**config.mk**
```make
export PLATFORM = ihp-sg13g2
export DESIGN_NAME = icache_refill_ctrl
export DESIGN_NICKNAME = d
export VERILOG_FILES = /design/src/rtl/icache_refill_ctrl.sv
export SDC_FILE = /design/constraint.sdc
export NUM_CORES = 1
export LEC_CHECK = 0
export BUFFER_PORTS_ARGS = -buffer_cell sg13g2_buf_2
export CAP_MARGIN = 0
export CELL_PAD_IN_SITES_DETAIL_PLACEMENT = 1
export CELL_PAD_IN_SITES_GLOBAL_PLACEMENT = 1
export CORE_ASPECT_RATIO = 1.5
export CORE_MARGIN = 20
export CORE_UTILIZATION = 49
export CTS_CLUSTER_DIAMETER = 40
export DETAILED_ROUTE_END_ITERATION = 8
export GPL_ROUTABILITY_DRIVEN = 1
export PLACE_DENSITY_LB_ADDON = 0.1
export SLEW_MARGIN = 5
export SYNTH_ARGS = -nofsm -noshare
export SYNTH_HDL_FRONTEND = slang
export SYNTH_SLANG_ARGS = --single-unit
```
**constraint.sdc**
```tcl
create_clock -name clk -period 1.7 [get_ports clk]
set_input_delay 0 -clock clk [delete_from_list [all_inputs] [get_ports clk]]
set_output_delay 0 -clock clk [all_outputs]
set_load 0.01 [all_outputs]
```
**src/rtl/icache_refill_ctrl.sv**
```systemverilog
// icache_refill_ctrl: sequences one L1 I-cache line refill from miss to cache write, tolerating mid-refill flushes.
module icache_refill_ctrl #(
  parameter int ADDR_W = 32,
  parameter int LINE_W = 256,
  parameter int BEAT_W = 64
) (
  input  logic              clk,
  input  logic              reset,
  input  logic              miss_i,
  input  logic [ADDR_W-1:0] missAddr_i,
  input  logic              flush_i,
  output logic              memReqValid_o,
  input  logic              memReqReady_i,
  output logic [ADDR_W-1:0] memReqAddr_o,
  input  logic              memRespValid_i,
  input  logic [BEAT_W-1:0] memRespData_i,
  output logic              wrEnable_o,
  output logic [ADDR_W-1:0] wrAddr_o,
  output logic [LINE_W-1:0] instBlock_o,
  output logic              busy_o
);
  localparam int BEATS = LINE_W / BEAT_W;
  localparam int CW = BEATS > 1 ? $clog2(BEATS) : 1;
  typedef enum logic [2:0] {IDLE, REQ, FILL, DRAIN, WRITE, HOLD} state_t;
  state_t state_q, state_d;
  logic [ADDR_W-1:0] addr_q, addr_d, wr_addr_q, wr_addr_d;
  logic [CW-1:0] cnt_q, cnt_d;
  logic [LINE_W-1:0] line_q, line_d, blk_q, blk_d;
  logic last_beat;
  always_ff @(posedge clk) begin
    if (reset) begin
      state_q   <= IDLE;
      addr_q    <= '0;
      wr_addr_q <= '0;
      cnt_q     <= '0;
      line_q    <= '0;
      blk_q     <= '0;
    end else begin
      state_q   <= state_d;
      addr_q    <= addr_d;
      wr_addr_q <= wr_addr_d;
      cnt_q     <= cnt_d;
      line_q    <= line_d;
      blk_q     <= blk_d;
    end
  end
  always_comb begin
    state_d   = state_q;
    addr_d    = addr_q;
    wr_addr_d = wr_addr_q;
    cnt_d     = cnt_q;
    line_d    = line_q;
    blk_d     = blk_q;
    last_beat = memRespValid_i && cnt_q == CW'(BEATS - 1);
    if ((state_q == FILL || state_q == DRAIN) && memRespValid_i) cnt_d = cnt_q + 1'b1;
    if (state_q == FILL && memRespValid_i) line_d[cnt_q*BEAT_W +: BEAT_W] = memRespData_i;
    case (state_q)
      IDLE: if (miss_i && !flush_i) begin
        state_d = REQ;
        addr_d  = missAddr_i & ~ADDR_W'(LINE_W / 8 - 1);
      end
      REQ: begin
        cnt_d = '0;
        if (memReqReady_i) state_d = flush_i ? DRAIN : FILL;
        else if (flush_i) state_d = IDLE;
      end
      // A complete line is architecturally valid, so it wins over a simultaneous flush.
      FILL: if (last_beat) begin
        state_d   = WRITE;
        wr_addr_d = addr_q;
        blk_d     = line_d;
      end else if (flush_i) state_d = DRAIN;
      DRAIN: if (last_beat) state_d = IDLE;
      WRITE: state_d = HOLD;
      HOLD: state_d = IDLE;
      default: state_d = IDLE;
    endcase
  end
  always_comb begin
    memReqValid_o = state_q == REQ;
    memReqAddr_o  = addr_q;
    wrEnable_o    = state_q == WRITE;
    wrAddr_o      = wr_addr_q;
    instBlock_o   = blk_q;
    busy_o        = state_q != IDLE;
  end
endmodule

```
==> results of run 1 <==
==> timing repair <==
action                                  4_1_cts  5_1_grt
endpoints found under the setup margin        0       32
hold endpoints to repair                    286        0
setup buffers                                 0        5
hold buffers                                 94        0
==> worst max-delay path, cell delays in order (launching register included) <==
cell and delay (ns):
dfrbpq_1 0.25, nand3_1 0.20, nor4_2 0.16, buf_4 0.20
buf_2 0.18, buf_1 0.22, nand2_1 0.11, a21oi_1 0.09
==> synth_stat cells (2+ instances only) <==
| cell type | instances |
|---|---|
| buf_1 | 66 |
| xnor2_1 | 2 |
| buf_16 | 34 |
| nand3b_1 | 3 |
| nand2_1 | 805 |
| nor4_2 | 2 |
| and4_1 | 2 |
| buf_4 | 30 |
| inv_1 | 4 |
| a21oi_2 | 200 |
| nand4_1 | 2 |
| and2_1 | 2 |
| buf_8 | 53 |
| o21ai_1 | 3 |
| buf_2 | 10 |
| nor2_1 | 6 |
| a21oi_1 | 304 |
| nand2_2 | 200 |
| dfrbpq_1 | 507 |
| nor3_1 | 3 |
| nor2b_1 | 3 |
| nand3_1 | 3 |
==> state kept, by name, summed over array words and instances (netlist names) <==
register / cells
instBlock_o: 256
line_q: 192
memReqAddr_o: 27
wrAddr_o: 27
state_q: 3
cnt_q: 2
==> final cells by class <==
type	count	share of cell area
flip-flops and latches	507	0.436
tie cells	517	0.0659
multi-input cells	1546	0.248
inverters	4	0.000383
clock inverters	34	0.00501
clock buffers	149	0.108
repair buffers	805	0.137
==> per-stage QoR <==
stage	std cells	total power (W)	worst slack, ns
6_report	3562	0.0334	0.151
3_5_place_dp	3280	0.0170	0.0689
3_3_place_gp	3280	0.0170	0.0944
4_1_cts	3557	0.0334	0.0725
5_1_grt	3562	0.0341	0.0417
2_1_floorplan	2767	0.0168	0.597
==> how the worst max path moves through the flow <==
stage | from | endpoint | slack, ns | cells past startpoint
2_1_floorplan | cnt_q[0]$_SDFFE_PP0P_ | wrAddr_o[10]$_SDFFE_PP0P_ | 0.60 | 9
3_3_place_gp | cnt_q[0]$_SDFFE_PP0P_ | line_q[123]$_SDFF_PP0_ | 0.09 | 6
3_5_place_dp | cnt_q[0]$_SDFFE_PP0P_ | line_q[121]$_SDFF_PP0_ | 0.07 | 6
4_1_cts | cnt_q[0]$_SDFFE_PP0P_ | line_q[126]$_SDFF_PP0_ | 0.07 | 6
5_1_grt | state_q[0]$_SDFFE_PP0P_ | instBlock_o[132]$_SDFFE_PP0P_ | 0.04 | 7
6_report | cnt_q[0]$_SDFFE_PP0P_ | instBlock_o[162]$_SDFFE_PP0P_ | 0.15 | 7
==> cells by family (layout without fill, tap and decap cells) <==
group / after synthesis / count (layout) / share of synthesized area
and+or+nand+nor: 1035 / 1035 / 0.195
AOI/OAI and AO/OA: 509 / 509 / 0.134
DFF: 507 / 507 / 0.581
buffers and inverters: 197 / 992 / 0.0893
other: 2 / 517 / 0.000339
xor gates and xnor gates: 2 / 2 / 0.000679
==> routing by layer <==
metal   vias up  track usage  wire length (µm)
Metal2     8744        0.321             59500
Metal4        0            0              1270
Metal5        -            0                 0
Metal1     9766            -                 -
Metal3      169        0.183             44900
==> report_power, final <==
part           total [W]  internal [W]  switching [W]
sequential        0.0163        0.0162      0.0000381
combinational   0.000800      0.000271       0.000529
clock             0.0163        0.0116        0.00469
==> flow_summary.ini, run 1 <==
[outcome]
status = finished with violations
violations = max-fanout violations

[global_routing]
grt_use_total = 0.122
grt_pass1_vias = 20300
grt_pass1_wl_um = 160000
overflow = 0
grt_max_degree = 17
antenna_found_initial = 0

[drt]
wirelength_um = 106000
vias_per_cell = 5.24
first_pass_iters = 5
drc = 0
ant_nets = 0
via_count = 18700
first_iter_violations = 887
wl_per_cell_um = 29.7

[final_layout]
fin_nets = 3591
nFillCells = 5374
layout_common_cells = nand2_1 (805), dfrbpq_1 (507), tiehi (507)
post-route-util = 0.658
multi_input_area_mm2 = 0.0141
regArea_mm2 = 0.0248
final_common_cell = nand2_1
area_growth_pct = 33.1
antenna_cells = 0
finalInstanceArea_mm2 = 0.0569
layout-drive-gt1-share = 0.293

[yosys]
synth-warning-count = 1
ys_top_cells_by_area = dfrbpq_1 (58%), nand2_1 (14%), a21oi_2 (6.8%), a21oi_1 (6.5%), nand2_2 (5.1%)
synth_largest_area_cell = dfrbpq_1
syn_area_mm2 = 0.0428
seq_area_frac_synth = 0.581
synth_seq_cells = 507
avgSynthCellArea_um2 = 19.0
syn-instance-count = 2252
synth_top_area_share = 0.581
ys.flop_type = dfrbpq_1
ys_types = 30

[timing]
fin_hold_ws_ns = 0.0848
rsz0062_at_grt = no
setup_viol = 0
final.period_utilization = 0.911
relSlewSlack = 0.856
fin_tns_setup_ns = 0
hold_viol_final = 0
report.final.slew_viol_count = 0
clock.fmax_ghz = 0.646
tightest_slew_ns = 0.361
clock_skew_ns = 0.00661
fanout_violations = 1
layout_min_cycle_time_ns = 1.55

[cts]
cts_buffer_depth = 3
cts_buffers = 108
cts_tree = built
cts_root_buf = buf_16
cts.sinks = 507
clkSlewWorstSetupHoldPaths_ns = 0.02
clkLatencyLatePin_ns = 0.33
post_cts_resized = 0
htreeDepth = 4

[critical_path]
r2r_start = cnt_q[0]$_SDFFE_PP0P_
rrSetupSlack_ns = 0.15
cp-start-kind = flip-flop
worstReg2RegEnd = instBlock_o[162]$_SDFFE_PP0P_
path_class = reg2reg
end_kind = flip-flop
crit_arrival_ns = 1.74
reg2reg_depth = 7
path_max_fanout = 8
critical_path_required_ns = 1.89

[die]
io_pins = 425
die_w_um = 281
num_rows = 95
die_area_mm2 = 0.113
die_h_um = 402
initial_utilization = 0.494
core-area_mm2 = 0.0865
n_tap_cell = 0

[place]
gp_congestion = 0.594
port_buffers = 409
dp_hpwl_um = 78600
place_area_mm2 = 0.0489

[pwr]
max-vdd-ir-drop_v = 0.0179
power.leakage_nw = 1890
power_density_mw_per_mm2 = 587

[worst_hold_path]
hold_depth = 3
hold-path-endpoint = instBlock_o[44]$_SDFFE_PP0P_
hold_path_startpoint = reset
hold_path_class = in2reg

[flow_run]
drv_cap = 0
No activity file was read; power rests on OpenSTA's default activity.
==> run 2, diff against run 1 <==
- ABC_AREA: not set -> 1
- CORE_UTILIZATION: 49 -> 48
- SETUP_SLACK_MARGIN: not set -> 0.02
==> flow_summary.ini, run 2 <==
[outcome]
violations = max-fanout violations
status = finished with violations

[critical_path]
rrSetupSlack_ns = 0.12
path_class = reg2reg
end_kind = flip-flop
critical_path_required_ns = 1.89
path_max_fanout = 8
crit_arrival_ns = 1.77
cp-start-kind = flip-flop
r2r_start = state_q[2]$_SDFFE_PP0P_
reg2reg_depth = 7
worstReg2RegEnd = instBlock_o[4]$_SDFFE_PP0P_

[final_layout]
layout-drive-gt1-share = 0.198
nFillCells = 4879
antenna_cells = 0
area_growth_pct = 37.2
largest_reg_flops = 256
layout_common_cells = dfrbpq_1 (507), tiehi (507), buf_2 (440)
fin_nets = 3369

[global_routing]
overflow = 0
grt_pass1_wl_um = 156000
antenna_found_initial = 0
grt_use_total = 0.127
grt_pass1_vias = 19700
grt_max_degree = 17

[drt]
vias_per_cell = 5.56
first_iter_violations = 1244
metal4WireLength_um = 2460
wl_metal2_um = 60100
metal3_length_um = 44000
drc = 0
first_pass_iters = 5
ant_nets = 0
wirelength_um = 107000
via_count = 18500
wl_per_cell_um = 32.0

[yosys]
syn-instance-count = 2045
synth_top_area_share = 0.635
synth_seq_cells = 507
syn_area_mm2 = 0.0391
ys_types = 21
ys_top_cells_by_area = dfrbpq_1 (63%), o21ai_1 (10%), a21oi_1 (7.2%), nand2b_1 (4.5%), buf_8 (3.9%)
synth-warning-count = 1
synthTopCellsByCount = dfrbpq_1 (507), o21ai_1 (439), a21oi_1 (312), nor2_1 (205), nand2b_1 (192)
seq_area_frac_synth = 0.635
synthMostInstantiatedCell = dfrbpq_1
ys.flop_type = dfrbpq_1
synth_largest_area_cell = dfrbpq_1
avgSynthCellArea_um2 = 19.1

[pwr]
max-vdd-ir-drop_v = 0.0222
pwr-share-seq = 0.497
power_density_mw_per_mm2 = 634
clkPwrFrac = 0.442
switchingPower_w = 0.00602
p_int_w = 0.0280
combPwrFrac = 0.060
power.leakage_nw = 1710
swShare = 0.177

[die]
core-area_mm2 = 0.0801
die_area_mm2 = 0.106
die_w_um = 273
n_tap_cell = 0
io_pins = 425
num_rows = 91
initial_utilization = 0.489
die_h_um = 390

[timing]
clock.fmax_ghz = 0.633
layout_min_cycle_time_ns = 1.58
tightest_slew_ns = 0.250
clock_skew_ns = 0.0149
final.period_utilization = 0.929
setup_viol = 0
hold_viol_final = 0
report.final.slew_viol_count = 0
relSlewSlack = 0.900
fin_tns_setup_ns = 0
fin_hold_ws_ns = 0.0708
rsz0062_at_grt = no
fanout_violations = 1

[cts]
cts_root_buf = buf_16
cts_buffer_depth = 3
cts_tree = built
postCtsSetupBuffers = 0
clkSlewWorstSetupHoldPaths_ns = 0.02
htreeDepth = 4
cts_buffers = 100
clkLatencyLatePin_ns = 0.34
cts.sinks = 507

[place]
gp_congestion = 0.566
dp_hpwl_um = 72900
port_buffers = 409

[worst_hold_path]
hold-path-endpoint = state_q[1]$_SDFFE_PP0P_
hold_path_startpoint = flush_i
hold_path_class = in2reg
hold_depth = 6

[flow_run]
drv_cap = 0
run 2: cells by family after synthesis:
kind of cell / Yosys count / synth area share
AOI/OAI and AO/OA: 751 / 0.174
and+or+nand+nor: 557 / 0.117
DFF: 507 / 0.635
buffers and inverters: 228 / 0.0738
other: 2 / 0.000371
run 2: worst max path at each step:
stage,from,endpoint,slack (ns),cells past startpoint
6_report,state_q[2]$_SDFFE_PP0P_,instBlock_o[4]$_SDFFE_PP0P_,0.12,7
5_1_grt,state_q[2]$_SDFFE_PP0P_,line_q[120]$_SDFF_PP0_,0.02,8
4_1_cts,reset,instBlock_o[58]$_SDFFE_PP0P_,0.08,10
3_5_place_dp,reset,instBlock_o[58]$_SDFFE_PP0P_,0.08,9
3_3_place_gp,state_q[2]$_SDFFE_PP0P_,instBlock_o[25]$_SDFFE_PP0P_,0.22,7
2_1_floorplan,state_q[2]$_SDFFE_PP0P_,instBlock_o[100]$_SDFFE_PP0P_,0.65,8
run 2: through the flow:
step | cells | utilization | power (W) | cell area [µm²] | worst slack, ns
after floorplan | 2560 | - | 0.0183 | 42900 | 0.648
after global placement | 3070 | 0.578 | 0.0187 | 46300 | 0.222
after detailed placement | 3072 | 0.578 | 0.0188 | 46300 | 0.0812
after CTS | 3336 | 0.670 | 0.0338 | 53700 | 0.0824
after global routing | 3336 | 0.670 | 0.0348 | 53700 | 0.0204
final | 3336 | 0.670 | 0.0341 | 53700 | 0.121
run 2: critical path, cell delays in order, from the launching register on:
cell	delay (ns)
dfrbpq_1	0.23
nor3_2	0.19
nand3_1	0.19
buf_1	0.19
buf_1	0.15
buf_1	0.16
o21ai_1	0.22
a21oi_1	0.13
run 2: per-layer routing:
metal | track usage | vias up | part of all wire
Metal1 | - | 9266 | -
Metal4 | 0.00367 | 6 | 0.023
Metal3 | 0.186 | 350 | 0.41
Metal2 | 0.333 | 8910 | 0.56
Metal5 | 0 | - | 0.000038
run 2: layout make-up:
cell class	instances	area [µm²]	share of cell area
clock buffer	126	5540	0.103
clock inverter	45	310	0.00578
inverter	42	238	0.00443
multi-input combinational	1308	11400	0.212
sequential	507	24800	0.463
tie	517	3750	0.0699
timing repair buffer	791	7610	0.142
run 2: what timing repair did:
| item | in CTS | in global routing |
|---|---|---|
| hold endpoints to repair | 428 | 0 |
| gates resized for setup | 0 | 4 |
| hold buffers | 93 | 0 |
| endpoints found under the setup margin | 0 | 15 |
run 2: power groups by stage:
stage | Combinational [W] | Clock, W | Sequential, W
after floorplan | 0.00123 | 0 | 0.0170
after global placement | 0.00171 | 0 | 0.0170
after detailed placement | 0.00179 | 0 | 0.0170
after CTS | 0.00196 | 0.0150 | 0.0169
after global routing | 0.00227 | 0.0156 | 0.0169
final | 0.00206 | 0.0151 | 0.0169
==> run 3, diff against run 2 <==
- CELL_PAD_IN_SITES_DETAIL_PLACEMENT: 1 -> 0
- PLACE_DENSITY: not set -> 0.86
- PLACE_DENSITY_LB_ADDON: 0.1 -> not set
==> flow_summary.ini, run 3 (synthesized netlist as in run 2, its figures left out) <==
[outcome]
status = finished with violations
violations = max-fanout violations

[drt]
via_count = 17500
first_pass_iters = 5
vias_per_cell = 5.25
ant_nets = 0
wirelength_um = 88400
drc = 0
wl_per_cell_um = 26.6
first_iter_violations = 802

[pwr]
power.leakage_nw = 2090
power_density_mw_per_mm2 = 605
max-vdd-ir-drop_v = 0.0154
finalPower_w = 0.0320

[critical_path]
crit_path_top_delay_cell = dlygate4sd3_1
critical_path_required_ns = 1.90
path_class = reg2reg
end_kind = flip-flop
crit_arrival_ns = 1.75
path_max_fanout = 8
crit_chain = nor3_2 > nand2_2 > inv_2 > buf_8 > buf_8 > buf_2 > nand2_2 > a21oi_1 > dlygate4sd3_1
cp-start-kind = flip-flop
max_stage_delay_ns = 0.38

[die]
num_rows = 91
die_h_um = 390
io_pins = 425
die_w_um = 273
initial_utilization = 0.489
n_tap_cell = 0
die_area_mm2 = 0.106
core-area_mm2 = 0.0801

[final_layout]
layout_common_cells = dfrbpq_1 (507), tiehi (507), buf_2 (440)
layout-drive-gt1-share = 0.188
largest_reg_flops = 256
area_growth_pct = 35.1
fin_nets = 3378
antenna_cells = 0

[cts]
htreeDepth = 4
cts_tree = built
clkLatencyLatePin_ns = 0.33
cts_buffers = 96
cts.sinks = 507
cts_root_buf = buf_16
clkSlewWorstSetupHoldPaths_ns = 0.02
cts_buffer_depth = 3

[timing]
layout_min_cycle_time_ns = 1.55
fin_tns_setup_ns = 0
fin_hold_ws_ns = 0.0665
clock_skew_ns = 0.0111
clock.fmax_ghz = 0.646
hold_viol_final = 0
final.period_utilization = 0.911
setup_viol = 0
report.final.slew_viol_count = 0
relSlewSlack = 0.892
fanout_violations = 1
rsz0062_at_grt = no
tightest_slew_ns = 0.270

[global_routing]
grtUsagemetal3 = 0.173
grt_max_degree = 17
grt_pass1_wl_um = 133000
metal2_usage = 0.255
grt_pass1_vias = 18300
grt_most_used_layer = Metal2
overflow = 0
grt_use_total = 0.106
grt_use_metal4 = 0.00415
antenna_found_initial = 0

[place]
gp_congestion = 0.559
dp_hpwl_um = 68100
port_buffers = 409

[worst_hold_path]
hold_path_class = in2reg

[flow_run]
drv_cap = 0
[run 3: worst max-delay path: cells and delay by family (launching register included)]
kind,cells,cell delay [ns]
AOI/OAI and AO/OA,1,0.08
buffers and inverters,5,0.77
DFF,1,0.22
and+or+nand+nor,3,0.36
[run 3: path summary, 6_finish.rpt]
check	cells past startpoint	endpoint	slack [ns]	start
worst max register to register	9	instBlock_o[193]$_SDFFE_PP0P_	0.15	state_q[2]$_SDFFE_PP0P_
worst max-delay path	9	instBlock_o[193]$_SDFFE_PP0P_	0.15	state_q[2]$_SDFFE_PP0P_
worst min register to register	2	instBlock_o[250]$_SDFFE_PP0P_	0.30	instBlock_o[250]$_SDFFE_PP0P_
worst min-delay path	6	state_q[1]$_SDFFE_PP0P_	0.07	flush_i
[run 3: final cells by class]
cell class	count	area, µm²
clock buffers	110	4790
multi-input cells	1308	11400
inverters	42	232
flip-flops and latches	507	24800
tie cells	517	3750
repair buffers	804	7630
fillers	3817	27200
clock inverters	35	232
[run 3: what timing repair did]
| action | CTS | global route |
|---|---|---|
| setup buffers | 0 | 5 |
| resized for setup | 0 | 1 |
| endpoints found under the hold margin | 441 | 0 |
| setup endpoints to repair | 0 | 8 |
| hold buffers | 94 | 0 |
[run 3: metrics by stage]
| step | setup slack (ns) | instances | util | cell area (µm²) |
|---|---|---|---|---|
| after global routing | 0.0614 | 3323 | 0.660 | 52900 |
| final | 0.151 | 3323 | 0.660 | 52900 |
| after floorplan | 0.648 | 2560 | - | 42900 |
| after detailed placement | 0.122 | 3079 | 0.578 | 46300 |
| after CTS | 0.0449 | 3318 | 0.660 | 52800 |
| after global placement | 0.206 | 3077 | 0.578 | 46300 |
[run 3: layer usage]
layer	share of wire	routed length [µm]
Metal2	0.53	46500
Metal4	0.022	1930
Metal5	0.00017	15
Metal3	0.45	40000
[run 3: report_power, final]
part / total [W] / internal (W) / switching, W
clock: 0.0131 / 0.00909 / 0.00402
combinational: 0.00198 / 0.000717 / 0.00126
sequential: 0.0169 / 0.0168 / 0.0000956
total: 0.0320 / 0.0266 / 0.00538
